**config.mk**
```make
export PLATFORM = ihp-sg13g2
export DESIGN_NAME = uart_tx_fifo_flat
export DESIGN_NICKNAME = d
export VERILOG_FILES = /design/src/rtl/uart_tx_fifo_if.sv /design/src/rtl/uart_tx_fifo.sv /design/src/flat_wrapper.sv
export SDC_FILE = /design/constraint.sdc
export NUM_CORES = 1
export LEC_CHECK = 0
export ABC_AREA = 1
export BUFFER_PORTS_ARGS = -buffer_cell sg13g2_buf_2
export CORE_MARGIN = 17
export CORE_UTILIZATION = 45
export DETAILED_ROUTE_END_ITERATION = 16
export SLEW_MARGIN = 20
export SYNTH_ARGS = -nofsm -noshare
export SYNTH_HDL_FRONTEND = slang
export SYNTH_SLANG_ARGS = --single-unit
```
**constraint.sdc**
```tcl
create_clock -name raw_clk -period 2.51 [get_ports raw_clk]
set_clock_uncertainty 0.2 [all_clocks]
set_input_delay 0.502 -clock raw_clk [delete_from_list [all_inputs] [get_ports raw_clk]]
set_output_delay 0.502 -clock raw_clk [all_outputs]
set_load 0.01 [all_outputs]
```
**src/rtl/uart_tx_fifo_if.sv**
```systemverilog
// Byte-write / status bundle between the MMIO bridge and the UART transmitter.
interface uart_tx_fifo_if;
  logic       wr_en;
  logic [7:0] wr_data;
  logic       clr_ovf;
  logic       tx;
  logic       busy;
  logic       full;
  logic       empty;
  logic [3:0] count;
  logic       overflow;

  modport master (
    output wr_en, wr_data, clr_ovf,
    input  tx, busy, full, empty, count, overflow
  );

  modport slave (
    input  wr_en, wr_data, clr_ovf,
    output tx, busy, full, empty, count, overflow
  );
endinterface

```
**src/rtl/uart_tx_fifo.sv**
```systemverilog
// UART 8N1 transmitter with an 8-entry byte FIFO, LSB first, tx idles high.
module uart_tx_fifo #(
  parameter int unsigned CLK_HZ     = 100_000_000,
  parameter int unsigned BAUD       = 128_000,
  parameter int unsigned FIFO_DEPTH = 8
) (
  input logic           raw_clk,
  input logic           rst,
  uart_tx_fifo_if.slave bus
);
  localparam int unsigned ClksPerBit = CLK_HZ / BAUD;
  localparam int unsigned BaudW      = $clog2(ClksPerBit);
  localparam int unsigned PtrW       = $clog2(FIFO_DEPTH);

  typedef enum logic [1:0] {StIdle, StStart, StData, StStop} state_e;

  state_e           state_q, state_d;
  logic [BaudW-1:0] baud_q, baud_d;
  logic [2:0]       bit_q, bit_d;
  logic [7:0]       shreg_q, shreg_d;
  logic             tx_q, tx_d;

  logic [7:0]       mem_q [FIFO_DEPTH];
  logic [PtrW-1:0]  wptr_q, rptr_q;
  logic [3:0]       count_q;
  logic             ovf_q;

  logic full, empty, push, pop, baud_done;

  assign full      = (count_q == 4'(FIFO_DEPTH));
  assign empty     = (count_q == 4'd0);
  // A write while full is dropped even if the FSM pops in the same cycle.
  assign push      = bus.wr_en & ~full;
  assign pop       = (state_q == StIdle) & ~empty;
  assign baud_done = (baud_q == BaudW'(ClksPerBit - 1));

  // FIFO pointers, occupancy and the sticky overflow flag.
  always_ff @(posedge raw_clk) begin
    if (rst) begin
      wptr_q  <= '0;
      rptr_q  <= '0;
      count_q <= '0;
      ovf_q   <= 1'b0;
    end else begin
      if (push) wptr_q <= wptr_q + 1'b1;
      if (pop)  rptr_q <= rptr_q + 1'b1;
      case ({push, pop})
        2'b10:   count_q <= count_q + 4'd1;
        2'b01:   count_q <= count_q - 4'd1;
        default: count_q <= count_q;
      endcase
      // Setting wins over clearing.
      if (bus.wr_en & full) ovf_q <= 1'b1;
      else if (bus.clr_ovf) ovf_q <= 1'b0;
    end
  end

  // FIFO storage; contents are don't-care until written, so no reset.
  always_ff @(posedge raw_clk) begin
    if (push) mem_q[wptr_q] <= bus.wr_data;
  end

  // Transmitter state register; tx is registered so the line never glitches.
  always_ff @(posedge raw_clk) begin
    if (rst) begin
      state_q <= StIdle;
      baud_q  <= '0;
      bit_q   <= '0;
      shreg_q <= '0;
      tx_q    <= 1'b1;
    end else begin
      state_q <= state_d;
      baud_q  <= baud_d;
      bit_q   <= bit_d;
      shreg_q <= shreg_d;
      tx_q    <= tx_d;
    end
  end

  // Next-state logic: each bit lasts ClksPerBit cycles, terminal count advances.
  always_comb begin
    state_d = state_q;
    baud_d  = baud_q;
    bit_d   = bit_q;
    shreg_d = shreg_q;
    unique case (state_q)
      StIdle: begin
        if (!empty) begin
          shreg_d = mem_q[rptr_q];
          bit_d   = 3'd0;
          baud_d  = '0;
          state_d = StStart;
        end
      end
      StStart: begin
        if (baud_done) begin
          baud_d  = '0;
          state_d = StData;
        end else begin
          baud_d = baud_q + 1'b1;
        end
      end
      StData: begin
        if (baud_done) begin
          baud_d = '0;
          if (bit_q == 3'd7) begin
            state_d = StStop;
          end else begin
            bit_d   = bit_q + 3'd1;
            shreg_d = shreg_q >> 1;
          end
        end else begin
          baud_d = baud_q + 1'b1;
        end
      end
      StStop: begin
        if (baud_done) begin
          baud_d  = '0;
          state_d = StIdle;
        end else begin
          baud_d = baud_q + 1'b1;
        end
      end
      default: state_d = StIdle;
    endcase
  end

  // Line level for the upcoming cycle, derived from the next state.
  always_comb begin
    tx_d = 1'b1;
    unique case (state_d)
      StStart: tx_d = 1'b0;
      StData:  tx_d = shreg_d[0];
      default: tx_d = 1'b1;
    endcase
  end

  assign bus.tx       = tx_q;
  assign bus.busy     = (state_q != StIdle);
  assign bus.full     = full;
  assign bus.empty    = empty;
  assign bus.count    = count_q;
  assign bus.overflow = ovf_q;
endmodule

```
**src/flat_wrapper.sv**
```systemverilog
// flat-port wrapper written by rule: the top's interface ports become plain ports
module uart_tx_fifo_flat 
#(
  parameter int unsigned CLK_HZ     = 100_000_000,
  parameter int unsigned BAUD       = 128_000,
  parameter int unsigned FIFO_DEPTH = 8
)
  (raw_clk, rst, bus_wr_en, bus_wr_data, bus_clr_ovf, bus_tx, bus_busy, bus_full, bus_empty, bus_count, bus_overflow);
  uart_tx_fifo_if bus_i ();
  input logic raw_clk;
  input logic rst;
  input wire logic [$bits(bus_i.wr_en)-1:0] bus_wr_en;
  input wire logic [$bits(bus_i.wr_data)-1:0] bus_wr_data;
  input wire logic [$bits(bus_i.clr_ovf)-1:0] bus_clr_ovf;
  output wire logic [$bits(bus_i.tx)-1:0] bus_tx;
  output wire logic [$bits(bus_i.busy)-1:0] bus_busy;
  output wire logic [$bits(bus_i.full)-1:0] bus_full;
  output wire logic [$bits(bus_i.empty)-1:0] bus_empty;
  output wire logic [$bits(bus_i.count)-1:0] bus_count;
  output wire logic [$bits(bus_i.overflow)-1:0] bus_overflow;
  assign bus_i.wr_en = bus_wr_en;
  assign bus_i.wr_data = bus_wr_data;
  assign bus_i.clr_ovf = bus_clr_ovf;
  assign bus_tx = bus_i.tx;
  assign bus_busy = bus_i.busy;
  assign bus_full = bus_i.full;
  assign bus_empty = bus_i.empty;
  assign bus_count = bus_i.count;
  assign bus_overflow = bus_i.overflow;
  uart_tx_fifo #(.CLK_HZ(CLK_HZ), .BAUD(BAUD), .FIFO_DEPTH(FIFO_DEPTH)) u_core (.raw_clk(raw_clk), .rst(rst), .bus(bus_i));
endmodule
```
---- Yosys cells after proc, flatten, opt, wreduce, memory -nomap -nowiden ----
Memories as Yosys holds them, arrays and structs flattened. A register that Yosys moved wholly into a read port is not among the register bits.
Cells that the tools add are included.
word-level totals
  register bits after elaboration ......... 35
  bits in writable memories ............... 64
  input bits .............................. 12
  output and inout bits ................... 9
  logic and storage cells ................. 68
  memories kept ........................... 1
memories
  name          words  width  rd ports  clocked after memory_dff  wr ports  RTL line            source
  u_core.mem_q  8      8      1         1                         1         uart_tx_fifo.sv:23  logic [7:0] mem_q [FIFO_DEPTH];
operators by class
  add/subtract/negate cells ............... 6
  equality and inequality tests ........... 13
  muxes and demuxes ....................... 25
  bitwise operators ....................... 5
  reductions and logical operators ........ 8
operators with widths
  operator                                                            number
  8-bit two-way mux                                                   3
  10-bit two-way mux                                                  2
  10-bit one-hot mux with 2 select lines                              1
  8-bit one-hot mux with 2 select lines                               1
  3-bit two-way mux                                                   5
  10-bit by 1-bit adder with 10-bit output, second input constant     1
  10-bit == test, second input constant                               1
  2-bit two-way mux                                                   5
  3-bit by 1-bit adder with 3-bit output, second input constant       3
  2-bit == test, second input constant                                4
  2-bit one-hot mux with 4 select lines                               1
  4-bit one-hot mux with 2 select lines                               1
  2-bit nonzero test                                                  4
  2-bit by 1-bit == test with 1-bit output, second input constant     3
  3-bit one-hot mux with 2 select lines                               1
  4-bit by 1-bit adder with 4-bit output, second input constant       1
  4-bit == test, second input constant                                1
  4-bit logical NOT                                                   1
  1-bit two-way mux                                                   4
  2-bit inequality test, second input constant                        2
  4-bit AND reduction                                                 1
  4-bit by 1-bit subtractor with 4-bit output, second input constant  1
  1-bit AND                                                           3
  3-bit == test, second input constant                                1
  5 further kinds                                                     6

---- Logic depth before layout (Yosys ltp) ----
Gate-level depths: netlist of run 1.
  word-level depth ........................ 6
  mapped depth ............................ 13
  depth with buffers taken out ............ 12

---- Least setup slack after synthesis of run 1 ----
OpenSTA, ideal clock, no wires.
  path kind ............................... input-to-reg
  start ................................... in bus_wr_en
  end ..................................... mem u_core.mem_q[1][6]
  library setup time ...................... 0.128 ns
  arrival ................................. 1.123 ns
  data required time ...................... 2.182 ns
  setup slack ............................. 1.059 ns
  stages on the path ...................... 7
  path buffers ............................ 1
  cells stage by stage .................... nand2_2 > nor2_2 > inv_2 > nor3_2 > buf_2 > nand2_1 > o21ai_1
between the ends
  longest elaborated chain between the ends .. 3
ends and longest elaborated chain
  element                                  RTL line            source
  start, declared                          flat_wrapper.sv:12  input wire logic [$bits(bus_i.wr_en)-1:0] bus_wr_en;
  1-bit AND                                uart_tx_fifo.sv:33  assign push = bus.wr_en & ~full;
  1-bit two-way mux                        uart_tx_fifo.sv:60  if (push) mem_q[wptr_q] <= bus.wr_data;
  1-bit two-way mux (implied by the code)  uart_tx_fifo.sv:60
  end, declared                            uart_tx_fifo.sv:23
Every way passes these cells.

---- Final worst setup path of run 1 ----
  start ................................... reg u_core.state_q[0]
  end ..................................... out bus_busy
between the ends
  longest elaborated chain between the ends .. 1
ends and longest elaborated chain
  element                 RTL line             source
  start, declared         uart_tx_fifo.sv:17   state_e state_q, state_d;
  start signal, assigned  uart_tx_fifo.sv:66   state_q <= StIdle;
  start signal, assigned  uart_tx_fifo.sv:72   state_q <= state_d;
  2-bit nonzero test      uart_tx_fifo.sv:139  assign bus.busy = (state_q != StIdle);
  end, declared           flat_wrapper.sv:16   output wire logic [$bits(bus_i.busy)-1:0] bus_busy;
Every way passes these cells.

==> impl_metrics.py, run 1 <==
metrics = {
    "outcome": {
        "status": "finished with violations",
        "violations": "fanout limit",
    },
    "critical_path": {
        "cp_max_fo": 8,
        "worst_ep_arrival_time_ps": 960,
        "start_kind": "register",
        "worstPathRequired_ps": 1810,
        "critPathCaptureType": "output port",
        "path_class": "reg2out",
    },
    "synthesis": {
        "synthDominantCellAreaShare_pct": 55.3,
        "synthDistinctLibCells": 27,
        "syn_inst": 574,
        "yosys-top-cells-area": "dfrbpq_1, o21ai_1, a21oi_1",
        "yosys.area.top_type": "dfrbpq_1",
        "seq_area_frac_synth_pct": 55.3,
        "synth-seq-cells": 102,
        "synth_area_um2": 9040,
        "synth.avg_cell_area_um2": 15.7,
        "ys.warnings.count": 1,
    },
    "clock_tree": {
        "cts_hold_buf": 0,
        "clk_latency_ps": 300,
        "cts_setup_buffers": 0,
        "ctsRootBufferMaster": "buf_8",
        "clkSlewWorstSetupHoldPaths_ps": 30,
        "cts_resized": 0,
        "clock_sinks": 102,
        "numCtsBuffers": 17,
        "clk_path_buf_depth": 2,
        "htree_levels": 4,
        "cts_tree": "done",
    },
    "timing": {
        "fmaxAchievable_mhz": 602,
        "rsz0062_at_grt": "false",
        "hold_viol": 0,
        "tns_ps": 0,
        "slew_viol_final": 0,
        "post-route-period-util_pct": 66.2,
        "drv_fanout": 1,
        "fin_crit_ps": 1660,
        "worst_pin_slew_ps": 316,
        "setup_viol": 0,
        "slew_headroom_pct": 87.4,
    },
    "die": {
        "ioPinCount": 21,
        "die_x_um": 176,
        "start_util_pct": 47.1,
        "die_y_um": 176,
        "core_area_um2": 19200,
        "nWellTaps": 0,
        "die-area_um2": 30900,
        "rows": 36,
    },
    "power_and_ir_drop": {
        "leakagePower_nw": 583,
        "vdd_drop_max_mv": 9.35,
        "p_per_area_nw_per_um2": 511,
    },
    "grt": {
        "grt_use_total_pct": 7.12,
        "grt_max_degree": 17,
        "grt_pass1_wl_um": 25100,
        "antenna_found_initial": 0,
        "grt-ovfl-total": 0,
        "grt_pass1_vias": 4067,
    },
    "finish": {
        "drive_above_1_share_pct": 9.58,
        "area_delta_synth_final_pct": 18.8,
        "diodes": 0,
        "final_util_pct": 55.9,
        "layout.nets": 735,
    },
    "route": {
        "drt_iter0_markers": 201,
        "drcViolationCount": 0,
        "firstDrtPassIters": 4,
        "wl_per_cell_um": 20.8,
        "vias": 4036,
        "route.metal3.wl_um": 6790,
        "wl_um": 15200,
        "wl_metal4_um": 301,
        "drt-vias-per-instance": 5.52,
        "wl_metal2_um": 8130,
        "drtAntennaViolNets": 0,
    },
    "placement": {
        "dpl.hpwl_um": 11900,
        "place.gp.congestion": 0.437,
        "numPortBuffers": 20,
    },
    "job": {
        "cap_violations": 0,
    },
    "worst_hold_path": {
        "hold_class": "reg2reg",
    },
}
-- layer usage --
layer,share of wire [%],up-vias,track usage (%)
Metal1,-,2187,-
Metal2,53,1782,18.0
Metal3,45,65,11.3
Metal4,2.0,2,0.0439
Metal5,0.020,-,0
-- per-stage QoR --
step | instances | instance area [um2] | setup WS [ps] | total power [mW] | hold WS, ps
4_1_cts | 731 | 10700 | 824 | 5.52 | 71.5
3_5_place_dp | 704 | 9930 | 699 | 4.05 | 62.9
3_3_place_gp | 704 | 9930 | 769 | 4.01 | 59.9
5_1_grt | 731 | 10700 | 683 | 5.77 | 85.4
6_report | 731 | 10700 | 848 | 5.49 | 66.6
2_1_floorplan | 675 | 9770 | 1060 | 3.74 | 46.1
-- placed cells by master (no fill, tap or decap), drive strengths merged --
cell / n
a21oi: 78
a221oi: 7
a22oi: 4
and2: 1
and3: 6
buf: 75
dfrbpq: 102
inv: 89
nand2: 63
nand2b: 2
nand3: 26
nor2: 57
nor2b: 7
nor3: 22
o21ai: 85
tiehi: 102
xnor2: 3
xor2: 2
-- report_power, final --
group / switching [mW] / internal, mW
sequential: 0.151 / 2.78
combinational: 0.693 / 0.410
clock: 0.491 / 0.966
total: 1.34 / 4.15
-- flip-flops by register name (all words and copies together), names as in the netlist, named ones only --
| name | flops |
|---|---|
| u_core.baud_q | 10 |
| u_core.bit_q | 3 |
| u_core.bus.count | 4 |
| u_core.bus.overflow | 1 |
| u_core.bus.tx | 1 |
| u_core.mem_q | 64 |
| u_core.rptr_q | 3 |
| u_core.shreg_q | 8 |
| u_core.state_q | 2 |
| u_core.wptr_q | 3 |
-- cells by family (layout without fill, tap and decap cells) --
logic type,Yosys count,count (layout),synth area share [%]
compound gates,174,174,18.0
flops,102,102,55.3
simple gates,184,184,17.7
xor+xnor,5,5,0.803
buf+inv,108,164,8.11
other cells,1,102,0.0803
-- final timing paths --
| path | cells past startpoint | end | slack [ps] | startpoint |
|---|---|---|---|---|
| worst max-delay path | 4 | bus_busy | 850 | u_core.state_q[0] |
| worst min-delay path | 1 | u_core.baud_q[9] | 70 | u_core.baud_q[9] |
| worst max register to register | 10 | u_core.mem_q[2][6] | 860 | u_core.bus.count[0] |
| worst min register to register | 1 | u_core.baud_q[9] | 70 | u_core.baud_q[9] |
-- cells in the mapped netlist, drive strengths merged --
master / n
nor2b: 7
dfrbpq: 102
buf: 29
inv: 79
a22oi: 4
and2: 1
nor3: 22
and3: 6
xnor2: 3
a221oi: 7
a21oi: 78
tiehi: 1
nor2: 57
nand2: 63
xor2: 2
o21ai: 85
nand3: 26
nand2b: 2
-- area by class of cell --
type                    count  area [um2]
fillers                  1050        8470
flip-flops and latches    102        5000
multi-input cells         363        3300
clock buffers              17         749
tie cells                 102         740
repair buffers             58         457
inverters                  79         437
clock inverters            10        54.4
-- worst max-delay path: stages (launching register included) --
cell	delay, ps
dfrbpq_1	220
nor2_2	90
buf_1	160
inv_1	90
buf_2	100
Note: power is estimated with default switching activity, not from simulation.
==> run 2, diff against run 1 <==
--- a/config.mk
+++ b/config.mk
@@ -10,6 +10,7 @@
 export CORE_MARGIN = 17
 export CORE_UTILIZATION = 45
 export DETAILED_ROUTE_END_ITERATION = 16
+export PLACE_DENSITY = 0.66
 export SLEW_MARGIN = 20
 export SYNTH_ARGS = -nofsm -noshare
 export SYNTH_HDL_FRONTEND = slang
==> constraint.sdc (replaced) <==
create_clock -name raw_clk -period 1.5 [get_ports raw_clk]
set_clock_uncertainty 0.2 [all_clocks]
set_input_delay 0.3 -clock raw_clk [delete_from_list [all_inputs] [get_ports raw_clk]]
set_output_delay 0.3 -clock raw_clk [all_outputs]
set_load 0.01 [all_outputs]
==> run 2 against run 1 <==
The run still ends with fanout limit unresolved. Non-clock buffer count increased by 31. Wire length increased by 2.4%. Die area unchanged. Largest cell class unchanged.
==> impl_metrics.py, run 2 (same netlist as run 1, synthesis figures left out) <==
metrics = {
    "outcome": {
        "status": "finished with violations",
        "violations": "fanout limit",
    },
    "route": {
        "wl_um": 15600,
        "drt_iter0_markers": 180,
        "firstDrtPassIters": 4,
        "drcViolationCount": 0,
        "drt-vias-per-instance": 5.44,
        "vias": 4149,
        "drtAntennaViolNets": 0,
        "wl_per_cell_um": 20.5,
    },
    "placement": {
        "dpl.hpwl_um": 11900,
        "dp_cells": 712,
        "place.gp.congestion": 0.437,
        "post-place-ws_ps": 49.2,
        "numPortBuffers": 20,
    },
    "timing": {
        "drv_fanout": 1,
        "slew_headroom_pct": 92.8,
        "tns_ps": 0,
        "post-route-period-util_pct": 94.9,
        "fin_hold_ws_ps": 69.0,
        "fin_crit_ps": 1420,
        "hold_viol": 0,
        "worst_slack_ps": 75.9,
        "worst_pin_slew_ps": 182,
        "fmaxAchievable_mhz": 702,
        "slew_viol_final": 0,
        "setup_viol": 0,
    },
    "finish": {
        "drive_above_1_share_pct": 13.9,
        "area_delta_synth_final_pct": 23.9,
        "final_util_pct": 58.3,
        "layout.cells.non_filler": 762,
        "final_common_cell": "tiehi",
        "regMostFlops": "u_core.mem_q",
        "largest_reg_flops": 64,
        "largestRegisters": "u_core.mem_q: 64 flops, u_core.baud_q: 10 flops, u_core.shreg_q: 8 flops",
        "diodes": 0,
        "fillers": 1032,
        "layout.nets": 766,
        "layout_common_cells": "tiehi, dfrbpq_1, o21ai_1",
    },
    "power_and_ir_drop": {
        "leakagePower_nw": 563,
        "vdd_drop_max_mv": 10.4,
        "p_per_area_nw_per_um2": 833,
    },
    "die": {
        "rows": 36,
        "ioPinCount": 21,
        "die-area_um2": 30900,
        "die_y_um": 176,
        "die_x_um": 176,
        "start_util_pct": 47.1,
        "core_area_um2": 19200,
        "nWellTaps": 0,
    },
    "critical_path": {
        "path_cells": "nand3_1 -> nor2_2 -> nand2_2 -> nor2_2 -> nand2_2 -> nor2_2 -> nand2_1 -> o21ai_1 -> nand2_1 -> a21oi_1",
        "cp_max_fo": 5,
        "crit_slowest_cell": "dfrbpq_1",
        "timing.critical_path.slowest_cell_delay_ps": 220,
        "critPathCaptureType": "register",
        "start_kind": "register",
        "path_class": "reg2reg",
        "worst_ep_arrival_time_ps": 1390,
        "crit_family": "simple AND/OR/NAND/NOR gates",
        "cpMostUsedCell": "nor2_2",
        "worstPathRequired_ps": 1470,
        "path_buf_inv": 0,
    },
    "clock_tree": {
        "clk_latency_ps": 300,
        "cts_tree": "done",
        "clkSlewWorstSetupHoldPaths_ps": 30,
        "htree_levels": 4,
        "clk_path_buf_depth": 2,
        "ctsRootBufferMaster": "buf_8",
        "clock_sinks": 102,
        "numCtsBuffers": 17,
    },
    "grt": {
        "grt_pass1_vias": 4179,
        "antenna_found_initial": 0,
        "grt_max_degree": 17,
        "grt_pass1_wl_um": 25700,
        "grt_use_total_pct": 7.20,
        "grt-ovfl-total": 0,
    },
    "worst_hold_path": {
        "hold_class": "reg2reg",
    },
    "job": {
        "cap_violations": 0,
    },
}
## run 2: cell count changes in the layout (fill, tap and decap cells not counted), sizes merged
cell / delta
buf: +20
dlygate4sd3: +11
## run 2: cell type report
class                   count  area, um2  area share [%]
clock buffers              17        749            6.69
clock inverters            10       54.4           0.486
inverters                  79        441            3.94
multi-input cells         363       3330            29.7
flip-flops and latches    102       5010            44.7
tie cells                 102        740            6.61
repair buffers             89        878            7.84
## run 2: worst register-to-register path: stages, from the launching register on
cell      delay (ps)
dfrbpq_1         220
nand3_1          170
nor2_2           130
nand2_2           80
nor2_2            70
nand2_2           80
nor2_2            70
nand2_1           70
o21ai_1          100
nand2_1           60
a21oi_1           60
## run 2: final timing paths
check / startpoint / to / slack, ps / cells past startpoint
hold reg to reg: u_core.baud_q[9] / u_core.baud_q[9] / 70 / 1
hold / removal: u_core.baud_q[9] / u_core.baud_q[9] / 70 / 1
setup reg to reg: u_core.baud_q[1] / u_core.baud_q[9] / 80 / 10
setup / recovery: u_core.baud_q[1] / u_core.baud_q[9] / 80 / 10
## run 2: repair_timing
action                     CTS  global route
setup endpoints to repair    1            72
hold buffers                11             0
hold endpoints to repair    29             0
pin swaps                    0             8
gates cloned                 0             0
setup buffers                0            12
resized for setup            1            27
## run 2: per-layer routing
layer,global-route usage [%],routed length (um)
Metal5,0,0
Metal4,0,507
Metal3,11.4,6770
Metal2,18.2,8310
## run 2: where the power goes
part,switching (mW),internal (mW),total [mW]
Combinational,1.20,0.816,2.02
Sequential,0.242,4.65,4.89
Clock,0.802,1.62,2.42
Total,2.25,7.08,9.33
## run 2: through the flow
| step | cell area, um2 | total power [mW] |
|---|---|---|
| 2_1_floorplan | 9770 | 6.26 |
| 3_3_place_gp | 10000 | 6.77 |
| 3_5_place_dp | 10000 | 6.84 |
| 4_1_cts | 11000 | 9.32 |
| 5_1_grt | 11200 | 9.84 |
| 6_report | 11200 | 9.33 |
==> run 3, diff against run 2 <==
--- a/config.mk
+++ b/config.mk
@@ -7,10 +7,11 @@
 export LEC_CHECK = 0
 export ABC_AREA = 1
 export BUFFER_PORTS_ARGS = -buffer_cell sg13g2_buf_2
+export CAP_MARGIN = 20
 export CORE_MARGIN = 17
 export CORE_UTILIZATION = 45
 export DETAILED_ROUTE_END_ITERATION = 16
-export PLACE_DENSITY = 0.66
+export PLACE_DENSITY_LB_ADDON = 0.1
 export SLEW_MARGIN = 20
 export SYNTH_ARGS = -nofsm -noshare
 export SYNTH_HDL_FRONTEND = slang
==> constraint.sdc (replaced) <==
create_clock -name raw_clk -period 1.7 [get_ports raw_clk]
set_clock_uncertainty 0.2 [all_clocks]
set_input_delay 0.34 -clock raw_clk [delete_from_list [all_inputs] [get_ports raw_clk]]
set_output_delay 0.34 -clock raw_clk [all_outputs]
set_load 0.01 [all_outputs]
==> run 3 against run 2 <==
The run still ends with fanout limit unresolved. Wire length grew 1.9%. Flip-flop and latch count unchanged. Cell count is 2.8% lower. Critical endpoint is now u_core.mem_q[1][3]. Largest power group unchanged. Highest routed layer is now Metal5.
==> impl_metrics.py, run 3 (same netlist as run 1, synthesis figures left out) <==
metrics = {
    "finish": {
        "largest_reg_flops": 64,
        "regMostFlops": "u_core.mem_q",
        "largestRegisters": "u_core.mem_q: 64 flops, u_core.baud_q: 10 flops, u_core.shreg_q: 8 flops",
        "layout.nets": 745,
        "area_delta_synth_final_pct": 19.8,
        "drive_above_1_share_pct": 9.99,
        "diodes": 0,
        "layout_common_cells": "dfrbpq_1, tiehi, inv_1, o21ai_1, a21oi_1",
    },
    "die": {
        "die_y_um": 176,
        "ioPinCount": 21,
        "nWellTaps": 0,
        "die-area_um2": 30900,
        "die_x_um": 176,
        "rows": 36,
        "core_area_um2": 19200,
        "start_util_pct": 47.1,
    },
    "outcome": {
        "violations": "fanout limit",
        "status": "finished with violations",
    },
    "placement": {
        "dpl.hpwl_um": 12300,
        "numPortBuffers": 20,
        "place.gp.congestion": 0.440,
    },
    "critical_path": {
        "worstPathRequired_ps": 1660,
        "start_kind": "register",
        "cp_max_fo": 8,
        "crit_slowest_cell": "dfrbpq_1",
        "worst_ep_arrival_time_ps": 1500,
        "timing.critical_path.slowest_cell_delay_ps": 230,
        "path_class": "reg2reg",
        "r2r_slack_ps": 170,
        "critPathCaptureType": "register",
        "path_cells": "nor2_1 -> nand3_1 -> nand2_2 -> nor2_2 -> inv_2 -> nor3_2 -> buf_1 -> nand2_1 -> o21ai_1",
    },
    "timing": {
        "post-route-period-util_pct": 90.3,
        "fin_hold_ws_ps": 30.8,
        "setup_viol": 0,
        "slew_viol_final": 0,
        "slew_headroom_pct": 89.7,
        "fin_crit_ps": 1530,
        "hold_viol": 0,
        "drv_fanout": 1,
        "rsz0062_at_grt": "false",
        "fmaxAchievable_mhz": 652,
        "worst_pin_slew_ps": 258,
        "tns_ps": 0,
    },
    "grt": {
        "antenna_found_initial": 0,
        "grt_pass1_wl_um": 25500,
        "grt_pass1_vias": 4129,
        "grt_max_degree": 17,
        "grt_use_total_pct": 7.23,
        "grt-ovfl-total": 0,
    },
    "clock_tree": {
        "cts_setup_buffers": 0,
        "cts_hold_buf": 0,
        "cts_resized": 0,
        "htree_levels": 4,
        "numCtsBuffers": 17,
        "cts_tree": "done",
        "ctsRootBufferMaster": "buf_8",
        "clock_sinks": 102,
        "clk_latency_ps": 300,
        "clkSlewWorstSetupHoldPaths_ps": 30,
        "clk_path_buf_depth": 2,
    },
    "route": {
        "drcViolationCount": 0,
        "drt_iter0_markers": 156,
        "drtAntennaViolNets": 0,
        "wl_um": 15900,
        "firstDrtPassIters": 4,
        "drt-vias-per-instance": 5.48,
        "vias": 4064,
        "wl_per_cell_um": 21.5,
    },
    "power_and_ir_drop": {
        "finalPower_mw": 8.14,
        "vdd_drop_max_mv": 17.7,
        "leakagePower_nw": 568,
        "p_per_area_nw_per_um2": 752,
    },
    "job": {
        "cap_violations": 0,
    },
    "worst_hold_path": {
        "hold_class": "in2reg",
    },
}
run 3: changes by cell type in the layout (fill, tap and decap cells not counted), sizes merged:
cell / change
buf: -11
dlygate4sd3: -10
run 3: metrics by stage:
stage / cells / utilization [%] / worst slack (ps) / instance area (um2)
3_5_place_dp: 713 / 52.1 / 141 / 10000
2_1_floorplan: 675 / - / 348 / 9770
4_1_cts: 740 / 56.3 / 143 / 10800
5_1_grt: 741 / 56.4 / 12.6 / 10800
6_report: 741 / 56.4 / 165 / 10800
3_3_place_gp: 713 / 52.1 / 180 / 10000
run 3: worst paths after layout:
kind                  startpoint                 end  depth (start not counted)
min               bus_wr_data[1]  u_core.mem_q[1][1]                          3
min reg2reg     u_core.baud_q[9]    u_core.baud_q[9]                          1
max reg2reg  u_core.bus.count[2]  u_core.mem_q[1][3]                          9
max          u_core.bus.count[2]  u_core.mem_q[1][3]                          9
run 3: critical path: cells and delay by family (launching register included):
kind	cells	cell delay (ps)
compound gates	1	50
buf+inv	2	310
flops	1	230
simple gates	6	620
run 3: routing by layer:
metal,global-route usage (%),wire (um)
Metal3,12.3,7370
Metal4,0,296
Metal2,17.2,8140
Metal5,0,99
run 3: layout make-up:
| class | count | area [um2] |
|---|---|---|
| Fill cell | 1097 | 8380 |
| Sequential cell | 102 | 5000 |
| Multi-Input combinational cell | 363 | 3300 |
| Clock buffer | 17 | 749 |
| Tie cell | 102 | 740 |
| Timing Repair Buffer | 68 | 546 |
| Inverter | 79 | 437 |
| Clock inverter | 10 | 54.4 |
run 3: power breakdown:
part | switching (mW) | internal (mW)
registers | 0.224 | 4.10
clock network | 0.708 | 1.43
logic | 1.06 | 0.624
total | 1.99 | 6.15
